--- config.mk ---
export PLATFORM = asap7
export DESIGN_NAME = vs_fp_div_seq_flat
export DESIGN_NICKNAME = d
export VERILOG_FILES = /design/src/rtl/vs_fp_div_seq_if.sv /design/src/rtl/vs_fp_div_seq.sv /design/src/flat_wrapper.sv
export SDC_FILE = /design/constraint.sdc
export NUM_CORES = 1
export LEC_CHECK = 0
export BUFFER_PORTS_ARGS = -buffer_cell BUFx2_ASAP7_75t_R
export CAP_MARGIN = 5
export CORE_UTILIZATION = 65
export CORNER = WC
export DETAILED_ROUTE_END_ITERATION = 16
export PLACE_DENSITY_LB_ADDON = 0.2
export SETUP_SLACK_MARGIN = 10.0
export SKIP_CTS_REPAIR_TIMING = 1
export SLEW_MARGIN = 10
export SYNTH_ARGS = -nofsm -noshare
export SYNTH_HDL_FRONTEND = slang
export SYNTH_SLANG_ARGS = --single-unit
--- constraint.sdc ---
# times in ps, capacitances in fF
create_clock -name clock -period 1258 [get_ports clock]
set_input_delay 125.8 -clock clock [delete_from_list [all_inputs] [get_ports clock]]
set_output_delay 125.8 -clock clock [all_outputs]
set_load 2 [all_outputs]
--- src/rtl/vs_fp_div_seq_if.sv ---
// Operand/result handshake bundle for the sequential fixed-point divider.
// The master drives operands and out_ready; the slave (divider) drives results, flags and status.
interface vs_fp_div_seq_if #(
    parameter int N = 32
);
    logic         in_valid;
    logic         in_ready;
    logic [N-1:0] a;
    logic [N-1:0] b;
    logic         out_valid;
    logic         out_ready;
    logic [N-1:0] result;
    logic         overflow;
    logic         div_by_zero;
    logic         busy;

    modport master (
        output in_valid, a, b, out_ready,
        input  in_ready, out_valid, result, overflow, div_by_zero, busy
    );

    modport slave (
        input  in_valid, a, b, out_ready,
        output in_ready, out_valid, result, overflow, div_by_zero, busy
    );
endinterface

--- src/rtl/vs_fp_div_seq.sv ---
// Signed Q-format restoring divider, one quotient bit per clock; out_valid N+Q+2 edges after accept.
// Result and flags are held in DONE until out_ready; operands are accepted only in IDLE.
module vs_fp_div_seq #(
    parameter int N = 32,
    parameter int Q = 15
) (
    input logic            clock,
    input logic            reset_n,
    vs_fp_div_seq_if.slave bus
);
    localparam int ITER = N + Q;
    localparam int CW   = $clog2(ITER);
    localparam logic [N-1:0] SAT_POS = {1'b0, {(N-1){1'b1}}};
    localparam logic [N-1:0] SAT_NEG = {1'b1, {(N-2){1'b0}}, 1'b1};

    typedef enum logic [1:0] {IDLE, DIVIDE, FIX, DONE} state_t;

    state_t          state_q;
    logic            sign_q;
    logic            a_neg_q;
    logic            dbz_q;
    logic [N-1:0]    mag_b_q;
    logic [N-1:0]    rem_q;
    logic [ITER-1:0] dvd_q;
    logic [CW-1:0]   cnt_q;
    logic [N-1:0]    result_q;
    logic            overflow_q;
    logic            div_by_zero_q;
    logic            out_valid_q;
    logic            in_ready_q;
    logic            busy_q;

    logic [N-1:0]    mag_a;
    logic [N-1:0]    mag_b;
    logic [N:0]      rem_sh;
    logic [N:0]      diff;
    logic            q_bit;
    logic [N-1:0]    rem_d;
    logic            too_big;
    logic [N-1:0]    q_abs;
    logic [N-1:0]    fix_result_d;
    logic            unused_diff_msb;

    // Magnitudes as N-bit unsigned: -2^(N-1) maps exactly onto 2^(N-1).
    always_comb begin
        mag_a = bus.a[N-1] ? -bus.a : bus.a;
        mag_b = bus.b[N-1] ? -bus.b : bus.b;
    end

    always_comb begin
        rem_sh          = {rem_q, dvd_q[ITER-1]};
        diff            = rem_sh - {1'b0, mag_b_q};
        q_bit           = (rem_sh >= {1'b0, mag_b_q});
        rem_d           = q_bit ? diff[N-1:0] : rem_sh[N-1:0];
        unused_diff_msb = diff[N];
    end

    // After DIVIDE the shift register holds the full ITER-bit quotient magnitude.
    always_comb begin
        too_big = |dvd_q[ITER-1:N-1];
        q_abs   = {1'b0, dvd_q[N-2:0]};
        if (dbz_q) begin
            fix_result_d = a_neg_q ? SAT_NEG : SAT_POS;
        end else if (too_big) begin
            fix_result_d = sign_q ? SAT_NEG : SAT_POS;
        end else begin
            fix_result_d = sign_q ? -q_abs : q_abs;
        end
    end

    always_ff @(posedge clock) begin
        if (!reset_n) begin
            state_q       <= IDLE;
            sign_q        <= 1'b0;
            a_neg_q       <= 1'b0;
            dbz_q         <= 1'b0;
            mag_b_q       <= '0;
            rem_q         <= '0;
            dvd_q         <= '0;
            cnt_q         <= '0;
            result_q      <= '0;
            overflow_q    <= 1'b0;
            div_by_zero_q <= 1'b0;
            out_valid_q   <= 1'b0;
            in_ready_q    <= 1'b1;
            busy_q        <= 1'b0;
        end else begin
            case (state_q)
                IDLE: begin
                    if (bus.in_valid && in_ready_q) begin
                        sign_q        <= bus.a[N-1] ^ bus.b[N-1];
                        a_neg_q       <= bus.a[N-1];
                        dbz_q         <= (bus.b == '0);
                        mag_b_q       <= mag_b;
                        dvd_q         <= {mag_a, {Q{1'b0}}};
                        rem_q         <= '0;
                        cnt_q         <= CW'(ITER - 1);
                        overflow_q    <= 1'b0;
                        div_by_zero_q <= 1'b0;
                        in_ready_q    <= 1'b0;
                        busy_q        <= 1'b1;
                        state_q       <= DIVIDE;
                    end
                end
                DIVIDE: begin
                    rem_q <= rem_d;
                    dvd_q <= {dvd_q[ITER-2:0], q_bit};
                    if (cnt_q == '0) begin
                        state_q <= FIX;
                    end else begin
                        cnt_q <= cnt_q - 1'b1;
                    end
                end
                FIX: begin
                    result_q      <= fix_result_d;
                    div_by_zero_q <= dbz_q;
                    overflow_q    <= !dbz_q && too_big;
                    state_q       <= DONE;
                end
                DONE: begin
                    // out_valid trails the result register by one edge.
                    if (!out_valid_q) begin
                        out_valid_q <= 1'b1;
                    end else if (bus.out_ready) begin
                        out_valid_q <= 1'b0;
                        in_ready_q  <= 1'b1;
                        busy_q      <= 1'b0;
                        state_q     <= IDLE;
                    end
                end
                default: state_q <= IDLE;
            endcase
        end
    end

    assign bus.in_ready    = in_ready_q;
    assign bus.out_valid   = out_valid_q;
    assign bus.result      = result_q;
    assign bus.overflow    = overflow_q;
    assign bus.div_by_zero = div_by_zero_q;
    assign bus.busy        = busy_q;
endmodule

--- src/flat_wrapper.sv ---
// flat-port wrapper written by rule: the top's interface ports become plain ports
module vs_fp_div_seq_flat 
#(
    parameter int N = 32,
    parameter int Q = 15
)
  (clock, reset_n, bus_in_valid, bus_a, bus_b, bus_out_ready, bus_in_ready, bus_out_valid, bus_result, bus_overflow, bus_div_by_zero, bus_busy);
  vs_fp_div_seq_if #(.N(N)) bus_i ();
  input logic clock;
  input logic reset_n;
  input wire logic [$bits(bus_i.in_valid)-1:0] bus_in_valid;
  input wire logic [$bits(bus_i.a)-1:0] bus_a;
  input wire logic [$bits(bus_i.b)-1:0] bus_b;
  input wire logic [$bits(bus_i.out_ready)-1:0] bus_out_ready;
  output wire logic [$bits(bus_i.in_ready)-1:0] bus_in_ready;
  output wire logic [$bits(bus_i.out_valid)-1:0] bus_out_valid;
  output wire logic [$bits(bus_i.result)-1:0] bus_result;
  output wire logic [$bits(bus_i.overflow)-1:0] bus_overflow;
  output wire logic [$bits(bus_i.div_by_zero)-1:0] bus_div_by_zero;
  output wire logic [$bits(bus_i.busy)-1:0] bus_busy;
  assign bus_i.in_valid = bus_in_valid;
  assign bus_i.a = bus_a;
  assign bus_i.b = bus_b;
  assign bus_i.out_ready = bus_out_ready;
  assign bus_in_ready = bus_i.in_ready;
  assign bus_out_valid = bus_i.out_valid;
  assign bus_result = bus_i.result;
  assign bus_overflow = bus_i.overflow;
  assign bus_div_by_zero = bus_i.div_by_zero;
  assign bus_busy = bus_i.busy;
  vs_fp_div_seq #(.N(N), .Q(Q)) u_core (.clock(clock), .reset_n(reset_n), .bus(bus_i));
endmodule
Word-level counts from Yosys, hierarchy flattened
Index checks and enable logic that the tools add are counted.
{"block": "word_totals", "register_bits": 159, "latchBits": 0, "ramBits": 0, "romBits": 0, "inputBits": 68, "out_inout_bits": 37, "word_cells": 77, "memories": 0}
{"block": "op_classes", "n_addsub": 5, "multipliers": 0, "div": 0, "n_lt_le_gt_ge": 1, "n_eq_ne": 8, "shifts": 0, "n_mux": 32, "n_bitwise": 1, "n_reduce_logical": 16}
{"operator": "$mux W32", "count": 9}
{"operator": "$pmux W47 S2", "count": 1}
{"operator": "$neg A32 Y32", "count": 2}
{"operator": "$pmux W32 S2", "count": 1}
{"operator": "$mux W47", "count": 1}
{"operator": "$ge A33 B32 Y1", "count": 1}
{"operator": "$logic_not A32 Y1", "count": 1}
{"operator": "$neg A31 Y32", "count": 1}
{"operator": "$sub A32 B32 Y32", "count": 1}
{"operator": "$reduce_or A16 Y1", "count": 1}
{"operator": "$mux W6", "count": 2}
{"operator": "$pmux W6 S2", "count": 1}
{"operator": "$mux W1", "count": 8}
{"operator": "$mux W2", "count": 4}
{"operator": "$pmux W1 S2", "count": 4}
{"operator": "$pmux W2 S4", "count": 1}
{"operator": "$reduce_and A4 Y1", "count": 2}
{"operator": "$logic_not A6 Y1", "count": 1}
{"operator": "$ne A2 B1 Y1 const B", "count": 3}
{"operator": "$reduce_and A2 Y1", "count": 3}
{"operator": "$reduce_bool A2 Y1", "count": 3}
{"operator": "$sub A6 B1 Y6 const B", "count": 1}
{"operator": "$eq A2 B2 Y1 const B", "count": 2}
{"operator": "$ne A2 B2 Y1 const B", "count": 2}
{"operator": "other kinds (6)", "count": 7}

Longest topological paths before layout
Gate-level depths: netlist (run 1).
{"block": "logic_depth", "ltp_word": 4, "mapped_depth": 13, "depth_no_buf": 12}

Worst setup path before layout (run 1)
Ideal clock, no wire load.
{"block": "synth_timing", "kind": "input -> register", "from": "in bus_b[4]", "to": "reg u_core.mag_b_q[30]", "setup_ps": 26.8, "t_arrival_ps": 852.0, "required_ps": 1231.2, "slack_ps": 379.2, "path_stages": 12, "n_path_buf": 2, "path_cell_list": "OR5x2 OR4x2 OR4x2 OR5x2 OR4x2 OR5x1 BUFx6f OR3x1 NAND2x1 XNOR2x1 OA211x2 BUFx6f"}
{"block": "synth_between", "elab_chain_len": 2}
{"item": "start: declaration", "line": "flat_wrapper.sv:13", "source": "input wire logic [$bits(bus_i.b)-1:0] bus_b;"}
{"item": "$neg A32 Y32", "line": "vs_fp_div_seq.sv:47", "source": "mag_b = bus.b[N-1] ? -bus.b : bus.b;"}
{"item": "$mux W32", "line": "vs_fp_div_seq.sv:47"}
{"item": "end signal: assignment", "line": "vs_fp_div_seq.sv:94", "source": "mag_b_q <= mag_b;"}
{"item": "end: declaration", "line": "vs_fp_div_seq.sv:22", "source": "logic [N-1:0] mag_b_q;"}
Every way passes these cells.
A chain may end at the register's enable or synchronous reset.

Final worst setup path (run 1)
{"block": "layout_timing", "from": "in bus_b[3]", "to": "reg u_core.mag_b_q[30]"}
Same word-level chain as after synthesis.

==> metrics.md, run 1 <==
| Metric | Value |
|---|---|
| Gr usage total | `12.3%` |
| I/O Buffers | `104` |
| Gr ovfl total | `0` |
| WHS | `39.4 ps` |
| CTS Sinks | `159` |
| Area grow syn2layout | `3.93%` |
| Cell Area, Synth | `180 um^2` |
| Worst setup EP type | `flop` |
| # DRC | `0` |
| Setup CP Type | `input port to flop` |
| First-pass GRT wire length | `5640 um` |
| Clk Latency, worst-skew pair | `129 ps` |
| # rows | `61` |
| WL M3 | `1650 um` |
| Die X | `18.6 um` |
| Largest net degree at the start of global routing | `67` |
| CTS tree | `built` |
| Final setup vio count | `0` |
| Peak VDD IR | `0.00428 V` |
| DR pass1 iterations | `6` |
| DR top layer | `M5` |
| WL M2 | `1440 um` |
| Reg2reg setup slack | `509 ps` |
| Reg2reg start | `u_core.mag_b_q[2]` |
| Worst-path clk slew | `26 ps` |
| Period utilization | `64.7%` |
| Max Cap Violations | `0` |
| RePlAce Congestion | `0.599` |
| Commonest non-fill, non-tap cell in the layout | `DFFHQNx1` |
| Number of synthesized register bits | `159` |
| CORE AREA | `273 um^2` |
| HP Class | `input port to flop` |
| Most frequent cells in the layout | `DFFHQNx1 (158), INVx1 (118), OA21x2 (117)` |
| # fillers | `1485` |
| Fin. Hold Viols | `0` |
| R2R Path End | `u_core.rem_q[31]` |
| CTS Buf Count | `17` |
| Leak | `2380 nW` |
| CP Data Required Time | `1354 ps` |
| Number of global-route vias before repair | `11600` |
| Slew headroom | `18.4%` |
| Routed WL per cell | `2.26 um` |
| Worst-margin pin slew | `261 ps` |
| Hold wc startpoint | `bus_b[30]` |
| Setup crit end | `u_core.mag_b_q[30]` |
| Post-layout util | `68.6%` |
| CP Launch Type | `input port` |
| Via count | `13300` |
| Worst path arrival time | `909 ps` |
| Die area | `348 um^2` |
| CTS Buffer Depth | `2` |
| Setup crit start | `bus_b[3]` |
| Minimum clock period | `813 ps` |
| Worst clock skew | `9.28 ps` |
| TNS Setup | `0 ps` |
| Power after layout | `0.00101 W` |
| Netlist cell types | `45` |
| Vias per inst | `8.45` |
| H-tree depth | `4` |
| Nets | `1511` |
| M4 WL | `412 um` |
| Post-synth top flop | `DFFHQNx1` |
| Pwr dens | `5390 nW/um^2` |
| Clk root buf | `BUFx4` |
| Max FO, Critical Path | `8` |
| Fmax achieved | `1.23 GHz` |
| Synth Instances | `1464` |
| Synth warn | `1` |
| Synth async-reset ratio | `0%` |
| HPWL Detailed | `2520 um` |
| Die height | `18.6 um` |
| Post-DRT Antenna Nets | `0` |
| Post-Synthesis Mean Instance Area | `0.123 um^2` |
| RSZ-0062 raised after global routing | `false` |
| DRT Wirelength | `3560 um` |
| Syn Nets | `1533` |
| Share of layout cells above drive strength 1 | `42.1%` |
| Ant. Diodes | `0` |
| Final number of max-transition violations | `0` |
| Initial core utilization | `66.0%` |
| Post-synthesis sequential area ratio | `25.7%` |
| Status | `complete, no violations` |
| Io pins | `105` |
| Reg2Reg Depth | `11` |
| First DRT Iteration DRCs | `396` |
## layer usage
metal / vias to the layer above / track usage, %
M5: 0 / 2.10
M1: 5090 / -
M7: - / 0
M2: 7248 / 31.7
M4: 80 / 3.11
M3: 901 / 23.2
M6: 0 / 0
## Yosys cell counts (all sizes together), types with 6 or more instances
library cell	instances	area share (%)
AO32	44	2.8
INV	119	2.9
OR4	20	1.2
NAND3	20	1.8
DFFHQN	159	26
OR3	38	1.8
BUF	158	6.5
OR2	14	0.68
AOI211	9	0.87
AND3	47	2.3
NOR2	36	1.7
AND5	9	0.58
OA211	61	4.0
AO21	104	5.1
OR5	6	0.40
XNOR2	107	9.5
AND2	96	4.7
XOR2	31	2.8
AOI21	14	0.91
OAI21	23	1.5
MAJ	10	0.73
NAND2	91	4.4
OA21	117	6.6
AO22	23	1.7
AND4	29	1.6
OAI22	46	3.7
AO221	9	0.73
## power breakdown
group,switching (W),internal [W],total (W)
combinational,0.000326,0.000353,0.000681
sequential,0.0000393,0.000173,0.000213
clock,0.0000517,0.0000637,0.000116
## cell type report
type | instances | area [um^2] | area share (%)
multi-input cells | 1028 | 117 | 62.4
repair buffers | 117 | 8.82 | 4.71
inverters | 119 | 5.22 | 2.79
well taps | 122 | 3.56 | 1.90
clock inverters | 9 | 1.85 | 0.989
clock buffers | 23 | 4.61 | 2.46
flip-flops and latches | 159 | 46.4 | 24.8
## state kept, by name, summed over array words and instances, names as in the netlist
signal and count:
u_core.bus.out_valid 1, u_core.rem_q 32, u_core.state_q 2, u_core.bus.overflow 1
u_core.cnt_q 6, u_core.mag_b_q 32, u_core.bus.div_by_zero 1, u_core.bus.busy 1
u_core.dbz_q 1, u_core.sign_q 1, u_core.bus.result 32, u_core.dvd_q 47
u_core.a_neg_q 1, u_core.bus.in_ready 1
## worst min path at each step
| stage | to | slack, ps | cells after the start |
|---|---|---|---|
| floorplan | u_core.bus.in_ready | 78 | 1 |
| global placement | u_core.bus.in_ready | 82 | 1 |
| detailed placement | u_core.bus.in_ready | 82 | 1 |
| CTS | u_core.dbz_q | 38 | 3 |
| global route | u_core.dbz_q | 32 | 3 |
| finish | u_core.dbz_q | 39 | 3 |
## kinds of logic after synthesis
kind of cell             Yosys count  synth area share (%)
AND/OR/NAND/NOR                  407                  21.3
buffers and inverters            277                  9.44
flip-flops                       159                  25.7
AO/OA/AOI/OAI                    472                  30.4
XOR/XNOR                         138                  12.3
adder cells (fa/ha/maj)           11                 0.842
## per-stage QoR
stage / std cells / instance area [um^2] / setup WS [ps]
after floorplan: 1464 / 180 / 379
after global placement: 1543 / 180 / 327
after detailed placement: 1543 / 180 / 322
after CTS: 1575 / 187 / 449
after global routing: 1577 / 187 / 438
final: 1577 / 187 / 445
## critical path, stage by stage
cell and delay [ps]:
BUFx2 30, OR5x2 97, OR4x2 86, OR4x2 83
OR5x2 106, OR4x2 88, OR5x1 114, OR3x1 68
NAND2x1 27, XNOR2x1 39, OA211x2 39
(Power assumes the default switching activity.)
==> run 2: changes to the inputs <==
ABC_AREA = 1   (was not set)
CORE_UTILIZATION = 56   (was 65)
clock period = 720 ps   (was 1258 ps; I/O delays follow)
==> run 2 against run 1 <==
Effect of this change:
- final area increased by 11%
- critical path depth up 1
- clock skew barely moved
- cell count grew 22%
- hold slack worse by 32 ps
- combinational power grew 62%
- power increased by 62%
- synthesized area up 7.4%
- non-clock buffer count up 23
- critical path type is now flop to flop
==> metrics.md, run 2 <==
| Metric | Value |
|---|---|
| Clk Latency, worst-skew pair | `128 ps (about the same)` |
| Post-synthesis sequential area ratio | `24.0% (-1.8 points)` |
| Io pins | `105 (unchanged)` |
| DRT Wirelength | `4130 um (+16%)` |
| # DRC | `0 (unchanged)` |
| Placed Cells incl. Taps | `1884 (+22%)` |
| Synth async-reset ratio | `0% (unchanged)` |
| First-pass GRT wire length | `6590 um (+17%)` |
| Synth top cells by count | `INVx1 (241), AO21x1 (209), AOI21x1 (190), DFFHQNx1 (159), NOR2x1 (145)` |
| Crit-path leading delay family | `compound AO/OA/AOI/OAI gates` |
| Nets | `1847 (+22%)` |
| HPWL Detailed | `3150 um (+25%)` |
| Vias per inst | `7.49 (-11%)` |
| CTS Buf Count | `17 (unchanged)` |
| Status | `complete, no violations` |
| Gr ovfl total | `0 (unchanged)` |
| Slowest CP cell | `BUFx3` |
| Slew headroom | `32.5% (+14 points)` |
| Max FO, Critical Path | `24 (+16)` |
| Routed WL per cell | `2.14 um (-5.0%)` |
| HP Class | `input port to flop` |
| # fillers | `1925 (+30%)` |
| Most frequent cells in the layout | `INVx1 (238), AO21x1 (208), AOI21x1 (190)` |
| Hold wc startpoint | `bus_b[18]` |
| Die area | `424 um^2 (+22%)` |
| Ant. Diodes | `0 (unchanged)` |
| Pwr dens | `7840 nW/um^2 (+45%)` |
| Die height | `20.6 um (+10%)` |
| CORE AREA | `340 um^2 (+25%)` |
| H-tree depth | `4 (unchanged)` |
| Cell Chain, Critical Path | `XNOR2x2 > INVx1 > NOR2x1 > AOI21x1 > OAI21x1 > INVx1 > OAI21x1 > AOI21x1 > BUFx3 > AOI21x1 > OAI21x1 > AOI21x1` |
| I/O Buffers | `104 (unchanged)` |
| Die X | `20.6 um (+10%)` |
| Period utilization | `91.1%` |
| Number of synthesized register bits | `159 (unchanged)` |
| Power after layout | `0.00163 W (+62%)` |
| Post-synth top flop | `DFFHQNx1` |
| Share of layout cells above drive strength 1 | `26.5% (-16 points)` |
| CTS Sinks | `159 (unchanged)` |
| Fmax achieved | `1.53 GHz` |
| Clk root buf | `BUFx4` |
| Most numerous cell in the Yosys netlist | `INVx1` |
| Largest Register | `u_core.dvd_q` |
| Final number of max-transition violations | `0 (unchanged)` |
| # rows | `68 (+11%)` |
| Min-Delay Path Depth | `3 (unchanged)` |
| Most frequent CP cell | `AOI21x1` |
| CP Launch Type | `flop` |
| Cell Area, Synth | `193 um^2 (+7.4%)` |
| Worst setup EP type | `flop` |
| Post-Synthesis Mean Instance Area | `0.114 um^2 (-7.7%)` |
| CTS Buffer Depth | `2 (unchanged)` |
| Worst-path clk slew | `28 ps (+2 ps)` |
| Post-layout util | `61.3% (-7.2 points)` |
| Buf/Inv on CP | `3 (+2)` |
| CTS tree | `built` |
| Critical path's largest stage delay | `107 ps (-7 ps)` |
| Peak VDD IR | `0.00598 V (+40%)` |
| Fin. Hold Viols | `0 (unchanged)` |
| R2R Path End | `u_core.rem_q[8]` |
| CP Data Required Time | `833 ps (-520 ps)` |
| Worst-margin pin slew | `216 ps (-45.2 ps)` |
| Netlist cell types | `39 (-13%)` |
| Synth Instances | `1703 (+16%)` |
| Top post-synthesis cells by area | `DFFHQNx1 (24%), AOI21x1 (11%), AO21x1 (9.5%)` |
| First DRT Iteration DRCs | `281 (-29%)` |
| Max Cap Violations | `0 (unchanged)` |
| Number of flip-flops in the largest register | `47 (unchanged)` |
| Reg2reg setup slack | `64 ps (-444 ps)` |
| DR pass1 iterations | `4 (-2)` |
| Area grow syn2layout | `7.83%` |
| Final setup vio count | `0 (unchanged)` |
| Setup CP Type | `flop to flop` |
| Reg2reg start | `u_core.rem_q[3]` |
| Post-DRT Antenna Nets | `0 (unchanged)` |
| Gr usage total | `11.8% (-0.52 points)` |
| Commonest non-fill, non-tap cell in the layout | `INVx1` |
| Initial core utilization | `56.9% (-9.1 points)` |
| Worst clock skew | `9.28 ps (-0.00218 ps)` |
| Synth warn | `1 (unchanged)` |
| Synth area leader | `DFFHQNx1` |
| Hold EP | `u_core.mag_b_q[18]` |
| Non-filler cells in the finished layout | `1927 (+22%)` |
| RePlAce Congestion | `0.619 (+3.4%)` |
| TNS Setup | `0 ps (unchanged)` |
| Minimum clock period | `656 ps` |
| Worst path arrival time | `769 ps (-140 ps)` |
| Top-area cell type share of the netlist area | `24.0% (-1.8 points)` |
| Largest net degree at the start of global routing | `56 (-16%)` |
| Reg2Reg Depth | `12 (+1)` |
| RSZ-0062 raised after global routing | `false` |
| Via count | `14400 (+8.3%)` |
| Syn Nets | `1772 (+16%)` |
| Leak | `2610 nW (+9.2%)` |
| Number of global-route vias before repair | `13200 (+14%)` |
-- run 2: cell types whose count changed in the layout (fill, tap and decap cells not counted), moves of 69 or more --
cell | previous run | this run
AOI21x1 | 14 | 190
OAI21x1 | 23 | 135
XNOR2x2 | 106 | 37
INVx1 | 118 | 238
NOR2x1 | 36 | 145
AO21x1 | 104 | 208
-- run 2: stage by stage --
step | area [um^2] | hold slack (ps) | setup slack [ps]
floorplan | 193 | 74.7 | 194
global placement | 201 | 77.7 | 101
detailed placement | 201 | 78.1 | 84.5
CTS | 208 | -17.8 | 73.5
global route | 208 | 2.86 | 43.9
finish | 208 | 7.41 | 64.4
-- run 2: worst max path at each step --
stage | from | endpoint | cells after the start
final | u_core.rem_q[3] | u_core.rem_q[8] | 12
after global routing | u_core.rem_q[3] | u_core.rem_q[5] | 12
after CTS | u_core.rem_q[1] | u_core.rem_q[10] | 13
after detailed placement | u_core.rem_q[1] | u_core.rem_q[8] | 13
after global placement | u_core.rem_q[9] | u_core.rem_q[8] | 12
after floorplan | u_core.dvd_q[46] | u_core.rem_q[20] | 12
-- run 2: metal layers --
layer	wire, um	GRT usage (%)	share of wire [%]
M7	0	0	0
M6	0	0	0
M5	65	1.86	1.6
M4	413	2.54	10
M3	1890	22.2	46
M2	1760	30.6	43
-- run 2: area by class of cell --
type | count | area [um^2] | share of cell area (%)
Timing Repair Buffer | 140 | 10.5 | 5.01
Tap cell | 136 | 3.97 | 1.90
Sequential cell | 159 | 46.4 | 22.3
Multi-Input combinational cell | 1214 | 130 | 62.1
Clock buffer | 21 | 4.52 | 2.17
Inverter | 246 | 11.0 | 5.26
Clock inverter | 11 | 2.67 | 1.28
-- run 2: report_power, final --
| group | switching, W | internal, W | total, W |
|---|---|---|---|
| combinational | 0.000657 | 0.000444 | 0.00110 |
| sequential | 0.0000474 | 0.000277 | 0.000325 |
| clock | 0.0000924 | 0.000113 | 0.000206 |
-- run 2: cell families (layout without fill, tap and decap cells) --
| group | count (synthesis) | count (layout) | synth area share (%) |
|---|---|---|---|
| DFF | 159 | 159 | 24.0 |
| xor gates and xnor gates | 119 | 119 | 9.88 |
| and+or+nand+nor | 458 | 458 | 21.9 |
| buffers and inverters | 330 | 418 | 9.04 |
| adders and majority gates | 7 | 7 | 0.513 |
| AOI/OAI and AO/OA | 630 | 630 | 34.6 |
-- run 2: worst register-to-register path, delay by kind of cell, from the launching register on --
family | cells | stage delay (ps)
and+or+nand+nor | 1 | 30
xor gates and xnor gates | 1 | 72
buffers and inverters | 3 | 166
AOI/OAI and AO/OA | 7 | 270
DFF | 1 | 103
==> run 3: changes to the inputs <==
ABC_AREA = not set   (was 1)
CORE_MARGIN = 1   (was not set)
==> run 3 against run 2 <==
Effect of this change:
- clock power fell by 4%
- critical endpoint is now u_core.rem_q[26]
- critical path type unchanged
- clock-buffer cell count is 1 lower
- power up 8.2%
- cell count fell by 15%
==> metrics.md, run 3 (same netlist as run 1, synthesis figures left out) <==
| Metric | Value |
|---|---|
| I/O Buffers | `104 (unchanged)` |
| Ant. Diodes | `0 (unchanged)` |
| H-tree depth | `4 (unchanged)` |
| Setup CP Type | `flop to flop` |
| Non-filler cells in the finished layout | `1634 (-15%)` |
| Fin. Hold Viols | `0 (unchanged)` |
| DR pass1 iterations | `4 (unchanged)` |
| Gr ovfl total | `0 (unchanged)` |
| Vias per inst | `8.07 (+7.8%)` |
| Final setup vio count | `0 (unchanged)` |
| Commonest non-fill, non-tap cell in the layout | `DFFHQNx1` |
| Worst path arrival time | `778 ps (+9 ps)` |
| Slew headroom | `21.9% (-11 points)` |
| CORE AREA | `319 um^2 (-6.3%)` |
| RePlAce Congestion | `0.579 (-6.5%)` |
| Leak | `2460 nW (-5.6%)` |
| Minimum clock period | `675 ps (+19.2 ps)` |
| CTS tree | `built` |
| Clk root buf | `BUFx4` |
| CP Launch Type | `flop` |
| HPWL Detailed | `2690 um (-14%)` |
| Placed Cells incl. Taps | `1599 (-15%)` |
| CTS Buffer Depth | `2 (unchanged)` |
| Die height | `19.9 um (-3.1%)` |
| Post-layout util | `60.1% (-1.3 points)` |
| Final number of max-transition violations | `0 (unchanged)` |
| Share of layout cells above drive strength 1 | `43.9% (+17 points)` |
| RSZ-0062 raised after global routing | `false` |
| Largest net degree at the start of global routing | `92 (+64%)` |
| Area grow syn2layout | `6.21%` |
| Initial core utilization | `56.5% (-0.31 points)` |
| CP Data Required Time | `823 ps (-10 ps)` |
| Nets | `1558 (-16%)` |
| First-pass GRT wire length | `5800 um (-12%)` |
| Slowest CP cell | `DFFHQNx1` |
| Peak VDD IR | `0.00461 V (-23%)` |
| Post-DRT Antenna Nets | `0 (unchanged)` |
| Via count | `13200 (-8.6%)` |
| Number of global-route vias before repair | `11800 (-10%)` |
| Gr usage total | `11.2% (-0.54 points)` |
| Die X | `19.9 um (-3.1%)` |
| Number of flip-flops in the largest register | `47 (unchanged)` |
| Worst-margin pin slew | `250 ps (+33.9 ps)` |
| CTS Buf Count | `17 (unchanged)` |
| Worst-path clk slew | `28 ps (about the same)` |
| Cell Chain, Critical Path | `INVx1 > AND2x2 > FAx1 > MAJx2 > OA211x2 > OA21x2 > OR3x1 > OR4x1 > NAND2x1 > XNOR2x2 > NAND3x1 > AO32x1` |
| First DRT Iteration DRCs | `334 (+19%)` |
| # rows | `66 (-2.9%)` |
| Max FO, Critical Path | `5 (-79%)` |
| Worst setup EP type | `flop` |
| DRT Wirelength | `3660 um (-11%)` |
| Io pins | `105 (unchanged)` |
| Die area | `397 um^2 (-6.2%)` |
| Pwr dens | `9240 nW/um^2 (+18%)` |
| Largest Register | `u_core.dvd_q` |
| # DRC | `0 (unchanged)` |
| Worst clock skew | `10.1 ps (+0.815 ps)` |
| Period utilization | `93.7% (+2.7 points)` |
| Max Cap Violations | `0 (unchanged)` |
| Most frequent cells in the layout | `DFFHQNx1 (158), BUFx2 (152), INVx1 (118)` |
| Routed WL per cell | `2.24 um (+4.4%)` |
| Fmax achieved | `1.48 GHz (-2.8%)` |
| Status | `complete, no violations` |
| CTS Sinks | `159 (unchanged)` |
| HP Class | `input port to flop` |
| Critical path's largest stage delay | `87 ps (-21 ps)` |
| Clk Latency, worst-skew pair | `130 ps (+2 ps)` |
==> run 3: power by group <==
part,switching [W],total (W),internal [W]
clock,0.0000929,0.000197,0.000104
sequential,0.0000580,0.000360,0.000302
combinational,0.000579,0.00121,0.000630
==> run 3: worst paths after layout <==
check,end,cells past startpoint,slack [ps],startpoint
max,u_core.rem_q[26],12,45,u_core.mag_b_q[0]
min,u_core.dvd_q[46],4,12,bus_a[30]
min reg2reg,u_core.bus.in_ready,1,82,u_core.bus.in_ready
max reg2reg,u_core.rem_q[26],12,45,u_core.mag_b_q[0]
==> run 3: worst max-delay path, delay by kind of cell, from the launching register on <==
family	cells	cell delay (ps)
AND/OR/NAND/NOR	5	226
AO/OA/AOI/OAI	3	139
adder cells (fa/ha/maj)	2	93
flip-flops	1	87
XOR/XNOR	1	62
buffers and inverters	1	39
==> run 3: cell type report <==
class	instances	area [um^2]
fillers	1712	127
multi-input cells	1028	117
flip-flops and latches	159	46.4
repair buffers	164	12.6
inverters	119	5.22
clock buffers	20	4.13
well taps	132	3.85
clock inverters	12	2.41
==> run 3: per-stage QoR <==
stage	setup TNS, ps	instance area [um^2]	power (W)	worst slack (ps)	hold WS (ps)
floorplan	-139	180	0.00146	-64.8	78.4
global placement	-404	184	0.00156	-58.7	80.9
detailed placement	-422	184	0.00157	-61.1	81.9
CTS	0	191	0.00176	50.1	-6.71
global route	0	191	0.00183	25.9	5.65
finish	0	191	0.00177	45.2	12.3
==> run 3: metal layers <==
metal  global-route usage (%)  vias up  wire length, um
M2                       28.8     7190             1520
M6                          0        0                0
M1                          -     5183                -
M3                       21.5      749             1710
M5                       1.70        2               60
M4                       2.52       67              367
M7                          0        -                0
